File: src/rtl/eth_tx_sched_if.sv
// eth_tx_sched_if: builder, FCS-generator and line-side signals of the TX scheduler
interface eth_tx_sched_if #(
   parameter int CNT_W = 16
);
   logic             arp_req;
   logic             udp_req;
   logic             arp_start;
   logic             udp_start;
   logic [7:0]       arp_data;
   logic [7:0]       udp_data;
   logic             arp_data_done;
   logic             udp_data_done;
   logic             preamble_sfd_tx_done;
   logic [7:0]       fcs_data;
   logic             payload_done;
   logic [7:0]       fcs_byte;
   logic             fcs_tx_done;
   logic [7:0]       tx_data;
   logic             tx_en;
   logic             busy;
   logic [CNT_W-1:0] arp_frame_cnt;
   logic [CNT_W-1:0] udp_frame_cnt;
   modport slave (
      input  arp_req, udp_req, arp_data, udp_data, arp_data_done, udp_data_done, fcs_byte, fcs_tx_done,
      output arp_start, udp_start, preamble_sfd_tx_done, fcs_data, payload_done, tx_data, tx_en, busy,
             arp_frame_cnt, udp_frame_cnt
   );
   modport master (
      output arp_req, udp_req, arp_data, udp_data, arp_data_done, udp_data_done, fcs_byte, fcs_tx_done,
      input  arp_start, udp_start, preamble_sfd_tx_done, fcs_data, payload_done, tx_data, tx_en, busy,
             arp_frame_cnt, udp_frame_cnt
   );
endinterface

File: src/rtl/eth_tx_sched.sv
// eth_tx_sched: round-robin ARP/UDP transmit scheduler with preamble/SFD, FCS splice and inter-frame gap
module eth_tx_sched #(
   parameter int PREAMBLE_LEN = 7,
   parameter int IFG_CYCLES   = 12,
   parameter int CNT_W        = 16
) (
   input logic           aclk,
   input logic           areset,
   eth_tx_sched_if.slave bus
);
   localparam int PW = $clog2(PREAMBLE_LEN + 1);
   localparam int IW = $clog2(IFG_CYCLES + 1);
   localparam logic [2:0] S_IDLE = 3'd0;
   localparam logic [2:0] S_PRE  = 3'd1;
   localparam logic [2:0] S_PAY  = 3'd2;
   localparam logic [2:0] S_FCS  = 3'd3;
   localparam logic [2:0] S_IFG  = 3'd4;
   logic [2:0]       state;
   logic [PW-1:0]    pre_cnt;
   logic [IW-1:0]    ifg_cnt;
   logic             gnt_udp;
   logic             last_udp;
   logic [CNT_W-1:0] arp_cnt;
   logic [CNT_W-1:0] udp_cnt;
   logic             in_pre;
   logic             in_pay;
   logic             in_fcs;
   logic             sfd;
   logic             src_done;
   logic [7:0]       src_data;
   logic [7:0]       line_byte;
   always_comb begin
      in_pre    = state == S_PRE;
      in_pay    = state == S_PAY;
      in_fcs    = state == S_FCS;
      sfd       = in_pre && pre_cnt == PW'(PREAMBLE_LEN);
      src_data  = gnt_udp ? bus.udp_data : bus.arp_data;
      src_done  = in_pay && (gnt_udp ? bus.udp_data_done : bus.arp_data_done);
      line_byte = in_pre ? (sfd ? 8'hD5 : 8'h55) : in_pay ? src_data : in_fcs ? bus.fcs_byte : 8'h00;
   end
   assign bus.arp_start            = sfd && !gnt_udp;
   assign bus.udp_start            = sfd && gnt_udp;
   assign bus.preamble_sfd_tx_done = sfd;
   assign bus.fcs_data             = in_pay ? src_data : 8'h00;
   assign bus.payload_done         = src_done;
   assign bus.busy                 = state != S_IDLE;
   assign bus.arp_frame_cnt        = arp_cnt;
   assign bus.udp_frame_cnt        = udp_cnt;
   always_ff @(posedge aclk or posedge areset) begin
      if (areset) begin
         state       <= S_IDLE;
         pre_cnt     <= '0;
         ifg_cnt     <= '0;
         gnt_udp     <= 1'b0;
         last_udp    <= 1'b1;
         arp_cnt     <= '0;
         udp_cnt     <= '0;
         bus.tx_data <= 8'h00;
         bus.tx_en   <= 1'b0;
      end else begin
         bus.tx_data <= line_byte;
         bus.tx_en   <= in_pre || in_pay || in_fcs;
         case (state)
            S_IDLE: if (bus.arp_req || bus.udp_req) begin
               // on a tie the source not served last wins
               gnt_udp <= bus.udp_req && (!bus.arp_req || !last_udp);
               pre_cnt <= '0;
               state   <= S_PRE;
            end
            S_PRE: begin
               pre_cnt <= pre_cnt + PW'(1);
               if (sfd) state <= S_PAY;
            end
            S_PAY: if (src_done) begin
               last_udp <= gnt_udp;
               state    <= S_FCS;
            end
            S_FCS: if (bus.fcs_tx_done) begin
               if (gnt_udp) udp_cnt <= udp_cnt + CNT_W'(1);
               else arp_cnt <= arp_cnt + CNT_W'(1);
               ifg_cnt <= IW'(IFG_CYCLES - 1);
               state   <= S_IFG;
            end
            S_IFG: begin
               ifg_cnt <= ifg_cnt - IW'(1);
               if (ifg_cnt == '0) state <= S_IDLE;
            end
            default: state <= S_IDLE;
         endcase
      end
   end
endmodule
File: src/flat_wrapper.sv
// flat-port wrapper written by rule: the top's interface ports become plain ports
module eth_tx_sched_flat 
#(
   parameter int PREAMBLE_LEN = 7,
   parameter int IFG_CYCLES   = 12,
   parameter int CNT_W        = 16
)
  (aclk, areset, bus_arp_req, bus_udp_req, bus_arp_data, bus_udp_data, bus_arp_data_done, bus_udp_data_done, bus_fcs_byte, bus_fcs_tx_done, bus_arp_start, bus_udp_start, bus_preamble_sfd_tx_done, bus_fcs_data, bus_payload_done, bus_tx_data, bus_tx_en, bus_busy, bus_arp_frame_cnt, bus_udp_frame_cnt);
  eth_tx_sched_if #(.CNT_W(CNT_W)) bus_i ();
  input logic aclk;
  input logic areset;
  input wire logic [$bits(bus_i.arp_req)-1:0] bus_arp_req;
  input wire logic [$bits(bus_i.udp_req)-1:0] bus_udp_req;
  input wire logic [$bits(bus_i.arp_data)-1:0] bus_arp_data;
  input wire logic [$bits(bus_i.udp_data)-1:0] bus_udp_data;
  input wire logic [$bits(bus_i.arp_data_done)-1:0] bus_arp_data_done;
  input wire logic [$bits(bus_i.udp_data_done)-1:0] bus_udp_data_done;
  input wire logic [$bits(bus_i.fcs_byte)-1:0] bus_fcs_byte;
  input wire logic [$bits(bus_i.fcs_tx_done)-1:0] bus_fcs_tx_done;
  output wire logic [$bits(bus_i.arp_start)-1:0] bus_arp_start;
  output wire logic [$bits(bus_i.udp_start)-1:0] bus_udp_start;
  output wire logic [$bits(bus_i.preamble_sfd_tx_done)-1:0] bus_preamble_sfd_tx_done;
  output wire logic [$bits(bus_i.fcs_data)-1:0] bus_fcs_data;
  output wire logic [$bits(bus_i.payload_done)-1:0] bus_payload_done;
  output wire logic [$bits(bus_i.tx_data)-1:0] bus_tx_data;
  output wire logic [$bits(bus_i.tx_en)-1:0] bus_tx_en;
  output wire logic [$bits(bus_i.busy)-1:0] bus_busy;
  output wire logic [$bits(bus_i.arp_frame_cnt)-1:0] bus_arp_frame_cnt;
  output wire logic [$bits(bus_i.udp_frame_cnt)-1:0] bus_udp_frame_cnt;
  assign bus_i.arp_req = bus_arp_req;
  assign bus_i.udp_req = bus_udp_req;
  assign bus_i.arp_data = bus_arp_data;
  assign bus_i.udp_data = bus_udp_data;
  assign bus_i.arp_data_done = bus_arp_data_done;
  assign bus_i.udp_data_done = bus_udp_data_done;
  assign bus_i.fcs_byte = bus_fcs_byte;
  assign bus_i.fcs_tx_done = bus_fcs_tx_done;
  assign bus_arp_start = bus_i.arp_start;
  assign bus_udp_start = bus_i.udp_start;
  assign bus_preamble_sfd_tx_done = bus_i.preamble_sfd_tx_done;
  assign bus_fcs_data = bus_i.fcs_data;
  assign bus_payload_done = bus_i.payload_done;
  assign bus_tx_data = bus_i.tx_data;
  assign bus_tx_en = bus_i.tx_en;
  assign bus_busy = bus_i.busy;
  assign bus_arp_frame_cnt = bus_i.arp_frame_cnt;
  assign bus_udp_frame_cnt = bus_i.udp_frame_cnt;
  eth_tx_sched #(.PREAMBLE_LEN(PREAMBLE_LEN), .IFG_CYCLES(IFG_CYCLES), .CNT_W(CNT_W)) u_core (.aclk(aclk), .areset(areset), .bus(bus_i));
endmodule
File: config.mk
export PLATFORM = ihp-sg13g2
export DESIGN_NAME = eth_tx_sched_flat
export DESIGN_NICKNAME = d
export VERILOG_FILES = /design/src/rtl/eth_tx_sched_if.sv /design/src/rtl/eth_tx_sched.sv /design/src/flat_wrapper.sv
export SDC_FILE = /design/constraint.sdc
export NUM_CORES = 1
export LEC_CHECK = 0
export BUFFER_PORTS_ARGS = -buffer_cell sg13g2_buf_2
export CAP_MARGIN = 30
export CORE_MARGIN = 25
export CORE_UTILIZATION = 44
export CTS_BUF_LIST = sg13g2_buf_16
export DETAILED_ROUTE_END_ITERATION = 8
export GPL_TIMING_DRIVEN = 0
export HOLD_SLACK_MARGIN = 0.05
export PLACE_DENSITY = 0.7
export SLEW_MARGIN = 20
export SYNTH_ARGS = -nofsm -noshare
export SYNTH_HDL_FRONTEND = slang
export SYNTH_SLANG_ARGS = --single-unit
File: constraint.sdc
create_clock -name aclk -period 2.54 [get_ports aclk]
set_input_delay 0.508 -clock aclk [delete_from_list [all_inputs] [get_ports aclk]]
set_output_delay 0.508 -clock aclk [all_outputs]
set_load 0.1 [all_outputs]
==> results of run 1 <==
==> cells by family (layout without fill, tap and decap cells) <==
kind of cell           after synthesis  count (layout)  synth area share
multiplexers                         1               1           0.00378
XOR/XNOR                            34              34             0.103
AO/OA/AOI/OAI                       39              39            0.0770
flip-flops                          53              53             0.540
buffers and inverters               22             136            0.0423
AND/OR/NAND/NOR                    117             117             0.234
==> state kept, by name (all words and copies together), names as in the netlist <==
signal and flops:
u_core.bus.udp_frame_cnt 16, u_core.bus.tx_data 8, u_core.state 3, u_core.bus.arp_frame_cnt 16, u_core.bus.tx_en 1, u_core.gnt_udp 1, u_core.ifg_cnt 4, u_core.last_udp 1
u_core.pre_cnt 3
==> worst max-delay path: stages, from the launching register on <==
cell      delay (ns)
dfrbpq_1        0.18
buf_8           0.08
buf_1           0.19
buf_1           0.15
buf_1           0.20
a21oi_1         0.15
nor2_1          0.08
buf_2           0.23
==> worst paths after layout <==
path                                                           from                                  endpoint  slack, ns  cells after the start
min in group asynchronous                                    areset             u_core.pre_cnt[2]$_DFFE_PP0P_       0.75                      3
max in group asynchronous                                    areset   u_core.bus.udp_frame_cnt[7]$_DFFE_PP0P_       1.19                      5
setup / recovery                         u_core.gnt_udp$_DFFE_PP0P_                           bus_fcs_data[0]       0.60                      7
setup reg to reg                         u_core.gnt_udp$_DFFE_PP0P_   u_core.bus.udp_frame_cnt[7]$_DFFE_PP0P_       1.02                      8
hold reg to reg            u_core.bus.arp_frame_cnt[15]$_DFFE_PP0P_  u_core.bus.arp_frame_cnt[15]$_DFFE_PP0P_       0.28                      1
hold / removal             u_core.bus.arp_frame_cnt[15]$_DFFE_PP0P_  u_core.bus.arp_frame_cnt[15]$_DFFE_PP0P_       0.28                      1
==> synth_stat cells, drive strengths merged, types with 3 or more instances <==
cell type,count
xor2,7
buf,13
inv,9
and2,7
and3,3
and4,4
a21oi,13
nand4,11
o21ai,20
dfrbpq,53
nor4,6
nor2,20
or3,4
a21o,3
nand2,15
nor3,9
a22oi,3
xnor2,27
nand2b,5
nand3,19
nor2b,12
==> layer usage <==
metal | GRT usage | share of wire | vias to the layer above
Metal1 | - | - | 1192
Metal2 | 0.153 | 0.54 | 1016
Metal3 | 0.0948 | 0.45 | 24
Metal4 | 0.000574 | 0.0082 | 0
Metal5 | 0 | 0 | -
==> cell type report <==
cell class                      count  area share
Timing Repair Buffer              102       0.146
Buffer                             13      0.0252
Inverter                            9     0.00800
Clock buffer                        9      0.0667
Sequential cell                    53       0.424
Clock inverter                      3     0.00267
Multi-Input combinational cell    191       0.328
==> metrics by stage <==
| step | util | instance area (um^2) | hold WS [ns] |
|---|---|---|---|
| after global placement | 0.526 | 5570 | 0.268 |
| after CTS | 0.579 | 6120 | 0.281 |
| after floorplan | - | 4800 | 0.281 |
| after detailed placement | 0.538 | 5700 | 0.270 |
| final | 0.579 | 6120 | 0.276 |
| after global routing | 0.579 | 6120 | 0.295 |
==> power breakdown <==
group	internal [mW]	switching (mW)
clock network	0.518	0.243
logic	0.230	0.578
registers	1.30	0.0573
total	2.05	0.878
==> reports/qor.yml, run 1 <==
dieArea_um2: 23900
p_total_mw: 2.92
synth_seq_cells: 53
cts-hold-fix-buffers: 0
relSlewSlack: 0.893
htreeDepth: 3
drc_errors: 0
grt_max_degree: 9
hold_viol: 0
grt_use_total: 0.0605
maxCapViolations: 0
cts_setup_buffers: 0
syn-num-nets: 297
multi_input_area_um2: 2000
yosysSeqAreaShare: 0.540
arrival_ns: 1.43
pre_cts_ws_ns: 0.769
yosys_most_used_dff: "dfrbpq_1"
nets: 410
start_util: 0.454
fin_crit_sh: 0.764
instances_no_fill: 380
viasPerCell: 5.87
grt_overflow: 0
final_cell_mix: "86 x buf_2, 53 x dfrbpq_1, 27 x xnor2_1"
required_ns: 2.03
die_x_um: 154
dr_total_vias: 2232
yosys-top-cells-area: "dfrbpq_1 54%, xnor2_1 8.2%, o21ai_1 3.8%"
taps: 0
postSynthCellCount: 266
finalCriticalPeriod_ns: 1.94
first_global_vias: 2363
crit_fanout: 8
hold_path.class: "register to register"
regArea_um2: 2600
power.density_nw_per_um2: 478
p_leak_nw: 318
endpoint_kind: "output port"
dr.pass1.iters: 4
yosys.area.top_type: "dfrbpq_1"
setup_ws_ns: 0.600
status: "complete, no violations"
drt_iter0_markers: 124
fin_skew_ns: 0.00170
final_common_cell: "buf_2"
area_delta_synth_final_pct: 27.4
core-area_um2: 10600
path_class: "register to output port"
wl_per_cell_um: 27.6
tns_ns: 0
antenna_found_initial: 0
hpwl_um: 8410
rsz0062_at_grt: "false"
rows: 27
numCtsBuffers: 9
cts.repair.resized: 0
gp_congestion: 0.578
avgSynthCellArea_um2: 18.1
synthesis.area_um2: 4800
wl_metal3_um: 4740
drt-metal2-wl_um: 5670
grt_pass1_wl_um: 16100
portBuffers: 84
start_kind: "register"
setup_viol: 0
ys_types: 32
ant_nets: 0
fanout_violations: 0
clkTransAtPathRegs_ns: 0.02
nFillCells: 579
tightestPinTransition_ns: 0.268
peakVddDrop_v: 0.00420
routed_wl_um: 10500
clock-sinks: 53
wl_metal4_um: 86
dp_cells: 368
antenna_cells: 0
cts_tree: "built"
fmaxAchievable_ghz: 0.516
io_pins: 85
insertion_delay_ns: 0.16
slew_violations: 0
clock-root-buffer: "buf_16"
drive_above_1_share: 0.276
synth_top_area_frac: 0.540
die_h_um: 154
synth_warnings: 1
clockBufferDepth: 2
No activity file was read; power rests on OpenSTA's default activity.
==> inputs of run 2 (changes only) <==
Settings changed: PLACE_DENSITY 0.7 to 0.73.
Clock period 2.54 ns to 1.6 ns, I/O delays scaled along.
==> run 2 against run 1 <==
Via count grew 1.9%. Clock skew grew 0.0032 ns. Global-route usage grew 0.19 points. Critical path depth is the same. Register-to-register slack lost 0.85 ns. Sequential cell count is the same. Hold slack lost 0.0039 ns. Cell count is the same. Combinational power grew 66%. Design area grew 2.5%. Clock-buffer cell count is the same. Non-clock buffer count is the same.
==> reports/qor.yml, run 2 (same netlist as run 1, synthesis figures left out) <==
finalCriticalPeriod_ns: 1.50
nets: 410
grt_use_total: 0.0624
p_total_mw: 4.70
start_util: 0.454
fin_skew_ns: 0.00492
wl_metal3_um: 4960
hold_end: "u_core.bus.arp_frame_cnt[15]$_DFFE_PP0P_"
path_class: "register to output port"
clock-root-buffer: "buf_16"
r2r_cells: 8
status: "complete, no violations"
grt_max_degree: 9
p_leak_nw: 313
grt_overflow: 0
min_from: "u_core.bus.arp_frame_cnt[15]$_DFFE_PP0P_"
drc_errors: 0
rows: 27
r2r_start: "u_core.gnt_udp$_DFFE_PP0P_"
htreeDepth: 3
relSlewSlack: 0.893
power.density_nw_per_um2: 749
post_dp_cell_area_um2: 5700
dr_total_vias: 2274
wl_per_cell_um: 28.6
tightestPinTransition_ns: 0.268
clockBufferDepth: 2
final_common_cell: "buf_2"
ant_nets: 0
cts-hold-fix-buffers: 0
instances_no_fill: 380
viasPerCell: 5.98
portBuffers: 84
taps: 0
fin_area_um2: 6270
dp_cells: 368
drive_above_1_share: 0.316
wl_metal4_um: 178
antenna_found_initial: 0
worstReg2RegEnd: "u_core.bus.udp_frame_cnt[7]$_DFFE_PP0P_"
io_pins: 85
crit_fanout: 8
cts.repair.resized: 16
required_ns: 1.28
antenna_cells: 0
fin_hold_ws_ns: 0.272
clock-sinks: 53
worstHoldPathCells: 1
peakVddDrop_v: 0.00636
drt-metal2-wl_um: 5740
die_h_um: 154
hold_path.class: "register to register"
clkTransAtPathRegs_ns: 0.02
die_x_um: 154
cts_setup_buffers: 0
final_cell_mix: "82 x buf_2, 53 x dfrbpq_1, 27 x xnor2_1"
setup_viol: 0
hpwl_um: 8650
start_kind: "register"
reg2reg_setup_slack_ns: 0.17
area_delta_synth_final_pct: 30.6
hold_viol: 0
drt_iter0_markers: 148
fmaxAchievable_ghz: 0.666
fin_crit_sh: 0.938
dr.pass1.iters: 4
endpoint_kind: "output port"
gp_congestion: 0.573
grt_pass1_wl_um: 16500
numCtsBuffers: 9
fanout_violations: 0
dieArea_um2: 23900
insertion_delay_ns: 0.16
rsz0062_at_grt: "false"
cts_tree: "built"
routed_wl_um: 10900
maxCapViolations: 0
slew_violations: 0
core-area_um2: 10600
arrival_ns: 1.18
first_global_vias: 2315
run 2: metal layers:
metal | up-vias | part of all wire | track usage
Metal5 | - | 0 | 0
Metal4 | 0 | 0.016 | 0
Metal3 | 38 | 0.46 | 0.0981
Metal2 | 1048 | 0.53 | 0.158
Metal1 | 1188 | - | -
run 2: report_power, final:
| part | internal (mW) | total (mW) | switching [mW] |
|---|---|---|---|
| combinational | 0.405 | 1.34 | 0.937 |
| clock | 0.823 | 1.21 | 0.384 |
| sequential | 2.06 | 2.15 | 0.0919 |
run 2: critical path: stages, from the launching register on:
cell      delay, ns
dfrbpq_1       0.17
buf_4          0.11
inv_2          0.07
or3_1          0.15
buf_4          0.10
buf_2          0.10
nor2_1         0.08
buf_2          0.24
run 2: metrics by stage:
step,util,setup slack (ns),TNS [ns]
floorplan,-,-0.0872,-0.611
global placement,0.526,-0.239,-12.28
detailed placement,0.539,0.0177,0
CTS,0.587,-0.00565,-0.00863
global route,0.593,0.00925,0
finish,0.593,0.0991,0
run 2: layout make-up:
class / instances / area, um^2
multi-input cells: 191 / 2030
clock buffers: 9 / 408
plain buffers: 13 / 165
flip-flops and latches: 53 / 2600
fillers: 567 / 4310
repair buffers: 102 / 1010
inverters: 9 / 50.8
clock inverters: 3 / 16.3
run 2: worst max path at each step:
stage                                      from                           to  slack, ns
global placement                         areset  u_core.state[1]$_DFFE_PP0P_      -0.24
global route        u_core.state[1]$_DFFE_PP0P_              bus_fcs_data[1]      0.009
CTS                 u_core.state[1]$_DFFE_PP0P_              bus_fcs_data[5]     -0.006
floorplan           u_core.state[1]$_DFFE_PP0P_              bus_fcs_data[0]      -0.09
detailed placement   u_core.gnt_udp$_DFFE_PP0P_              bus_fcs_data[3]       0.02
finish              u_core.state[1]$_DFFE_PP0P_              bus_fcs_data[1]        0.1
==> inputs of run 3 (changes only) <==
Settings changed: ABC_AREA from default to 1, PLACE_DENSITY 0.73 to 0.74.
==> run 3 against run 2 <==
Combinational power rose by 46%. Core utilization rose by 1.3 points. Via count fell by 8.8%. Area after synthesis fell by 5.2%. Die area fell by 3.5%. Synthesized cell count rose by 1.5%. Register-to-register slack got worse by 0.02 ns. Clock-buffer cell count did not move. Setup slack got worse by 0.020 ns. Clock skew fell by 0.0016 ns.
==> reports/qor.yml, run 3 <==
nets: 417
routed_wl_um: 9580
pre_cts_ws_ns: -0.0217
max_stage_delay_ns: 0.22
drt_iter0_markers: 77
path_cells: "nor2_1, inv_1, nor2_2, inv_2, buf_1, buf_4, nor2_1, buf_8"
portBuffers: 84
io_pins: 85
fin_crit_sh: 0.950
htreeDepth: 3
maxCapViolations: 0
power.density_nw_per_um2: 918
synthesis.area_um2: 4560
core-area_um2: 9950
viasPerCell: 5.36
area_delta_synth_final_pct: 32.4
finalCriticalPeriod_ns: 1.52
post_dp_cell_area_um2: 5440
synthTopCellsByCount: "53 x dfrbpq_1, 34 x inv_1, 34 x nand2_1, 26 x nor2_1, 20 x o21ai_1"
path_class: "register to output port"
wl_per_cell_um: 24.8
yosysMostFrequentCell: "dfrbpq_1"
antenna_cells: 0
drc_errors: 0
numCtsBuffers: 9
fmaxAchievable_ghz: 0.658
dieArea_um2: 23000
arrival_ns: 1.20
setup_viol: 0
taps: 0
tightestPinTransition_ns: 0.250
gp_congestion: 0.481
start_kind: "register"
avgSynthCellArea_um2: 16.9
clkTransAtPathRegs_ns: 0.02
yosys_most_used_dff: "dfrbpq_1"
critPathTopFamily: "buffers and inverters"
die_h_um: 152
antenna_found_initial: 0
clockBufferDepth: 2
synth_top_area_frac: 0.570
grt_max_degree: 9
setup_ws_ns: 0.0794
status: "complete, no violations"
endpoint_kind: "output port"
die_x_um: 152
hpwl_um: 7640
yosys-top-cells-area: "dfrbpq_1 57%, xnor2_1 5.7%, nand2_1 5.4%"
hold_viol: 0
dr_total_vias: 2075
rows: 26
ant_nets: 0
drive_above_1_share: 0.331
relSlewSlack: 0.900
required_ns: 1.28
crit_slowest_cell: "dfrbpq_1"
hold_path.class: "register to register"
peakVddDrop_v: 0.0118
p_total_mw: 5.53
nFillCells: 524
grt_pass1_wl_um: 14600
syn-num-nets: 301
clock-root-buffer: "buf_16"
synth_seq_cells: 53
start_util: 0.458
first_global_vias: 2184
fin_skew_ns: 0.00335
fanout_violations: 0
clock-sinks: 53
yosys.area.top_type: "dfrbpq_1"
path_buf_inv: 5
cpMostUsedCell: "nor2_1"
fin_area_um2: 6030
cts_tree: "built"
ys_types: 26
fin_hold_ws_ns: 0.287
crit_fanout: 8
synth_warnings: 1
slew_violations: 0
final_common_cell: "buf_2"
grt_overflow: 0
insertion_delay_ns: 0.16
dp_cells: 368
postSynthCellCount: 270
dr.pass1.iters: 4
grt_use_total: 0.0571
yosysSeqAreaShare: 0.570
cts-hold-fix-buffers: 0
final_cell_mix: "81 x buf_2, 49 x dfrbpq_1, 34 x inv_1"
instances_no_fill: 387
p_leak_nw: 287
## run 3: cell count changes in the layout (fill, tap and decap cells not counted), moves of 6 or more
cell | previous run | this run
nand2_1 | 14 | 33
xnor2_1 | 27 | 18
nor2_1 | 14 | 21
nand3_1 | 19 | 10
inv_1 | 11 | 34
nand4_1 | 11 | 5
## run 3: power breakdown
group	total, mW	internal [mW]	switching (mW)
logic	1.96	0.484	1.47
registers	2.39	2.25	0.139
clock network	1.19	0.822	0.371
total	5.53	3.55	1.98
## run 3: per-layer routing
layer   routed length (um)  global-route usage
Metal2                5920               0.161
Metal4                 129                   0
Metal3                3530              0.0774
Metal5                   0                   0
## run 3: cells by family (layout without fill, tap and decap cells)
logic type / count (synthesis) / after routing / share of synthesized area
simple gates: 108 / 108 / 0.205
flops: 53 / 53 / 0.570
compound gates: 44 / 44 / 0.0916
buf+inv: 41 / 158 / 0.0573
xor+xnor: 24 / 24 / 0.0765
## run 3: path summary, 6_finish.rpt
kind                                                         start                                  endpoint  slack (ns)  cells after the start
max                                    u_core.state[0]$_DFFE_PP0P_                           bus_fcs_data[6]        0.08                      8
max in group asynchronous                                   areset           u_core.bus.tx_data[1]$_DFF_PP0_        0.70                      5
min reg2reg                u_core.bus.udp_frame_cnt[3]$_DFFE_PP0P_   u_core.bus.udp_frame_cnt[3]$_DFFE_PP0P_        0.29                      1
min in group asynchronous                                   areset               u_core.state[0]$_DFFE_PP0P_        0.63                      4
max reg2reg                            u_core.state[0]$_DFFE_PP0P_  u_core.bus.arp_frame_cnt[15]$_DFFE_PP0P_        0.15                     10
min                        u_core.bus.udp_frame_cnt[3]$_DFFE_PP0P_   u_core.bus.udp_frame_cnt[3]$_DFFE_PP0P_        0.29                      1
## run 3: cell type report
type / instances / area [um^2] / share of cell area
Clock inverter: 3 / 16.3 / 0.00271
Multi-Input combinational cell: 176 / 1740 / 0.288
Inverter: 38 / 238 / 0.0394
Buffer: 3 / 29.0 / 0.00481
Sequential cell: 53 / 2600 / 0.432
Timing Repair Buffer: 105 / 998 / 0.165
Clock buffer: 9 / 408 / 0.0677
## run 3: stage by stage
| stage | TNS (ns) | util |
|---|---|---|
| after floorplan | -0.342 | - |
| after detailed placement | -0.0441 | 0.546 |
| final | 0 | 0.606 |
| after global routing | -0.124 | 0.606 |
| after global placement | -12.94 | 0.536 |
| after CTS | -0.0176 | 0.599 |
## run 3: timing repair
action	in CTS	in global routing
setup endpoints to repair	7	15
pin swaps	2	1
setup buffers	3	4
gates resized for setup	13	7
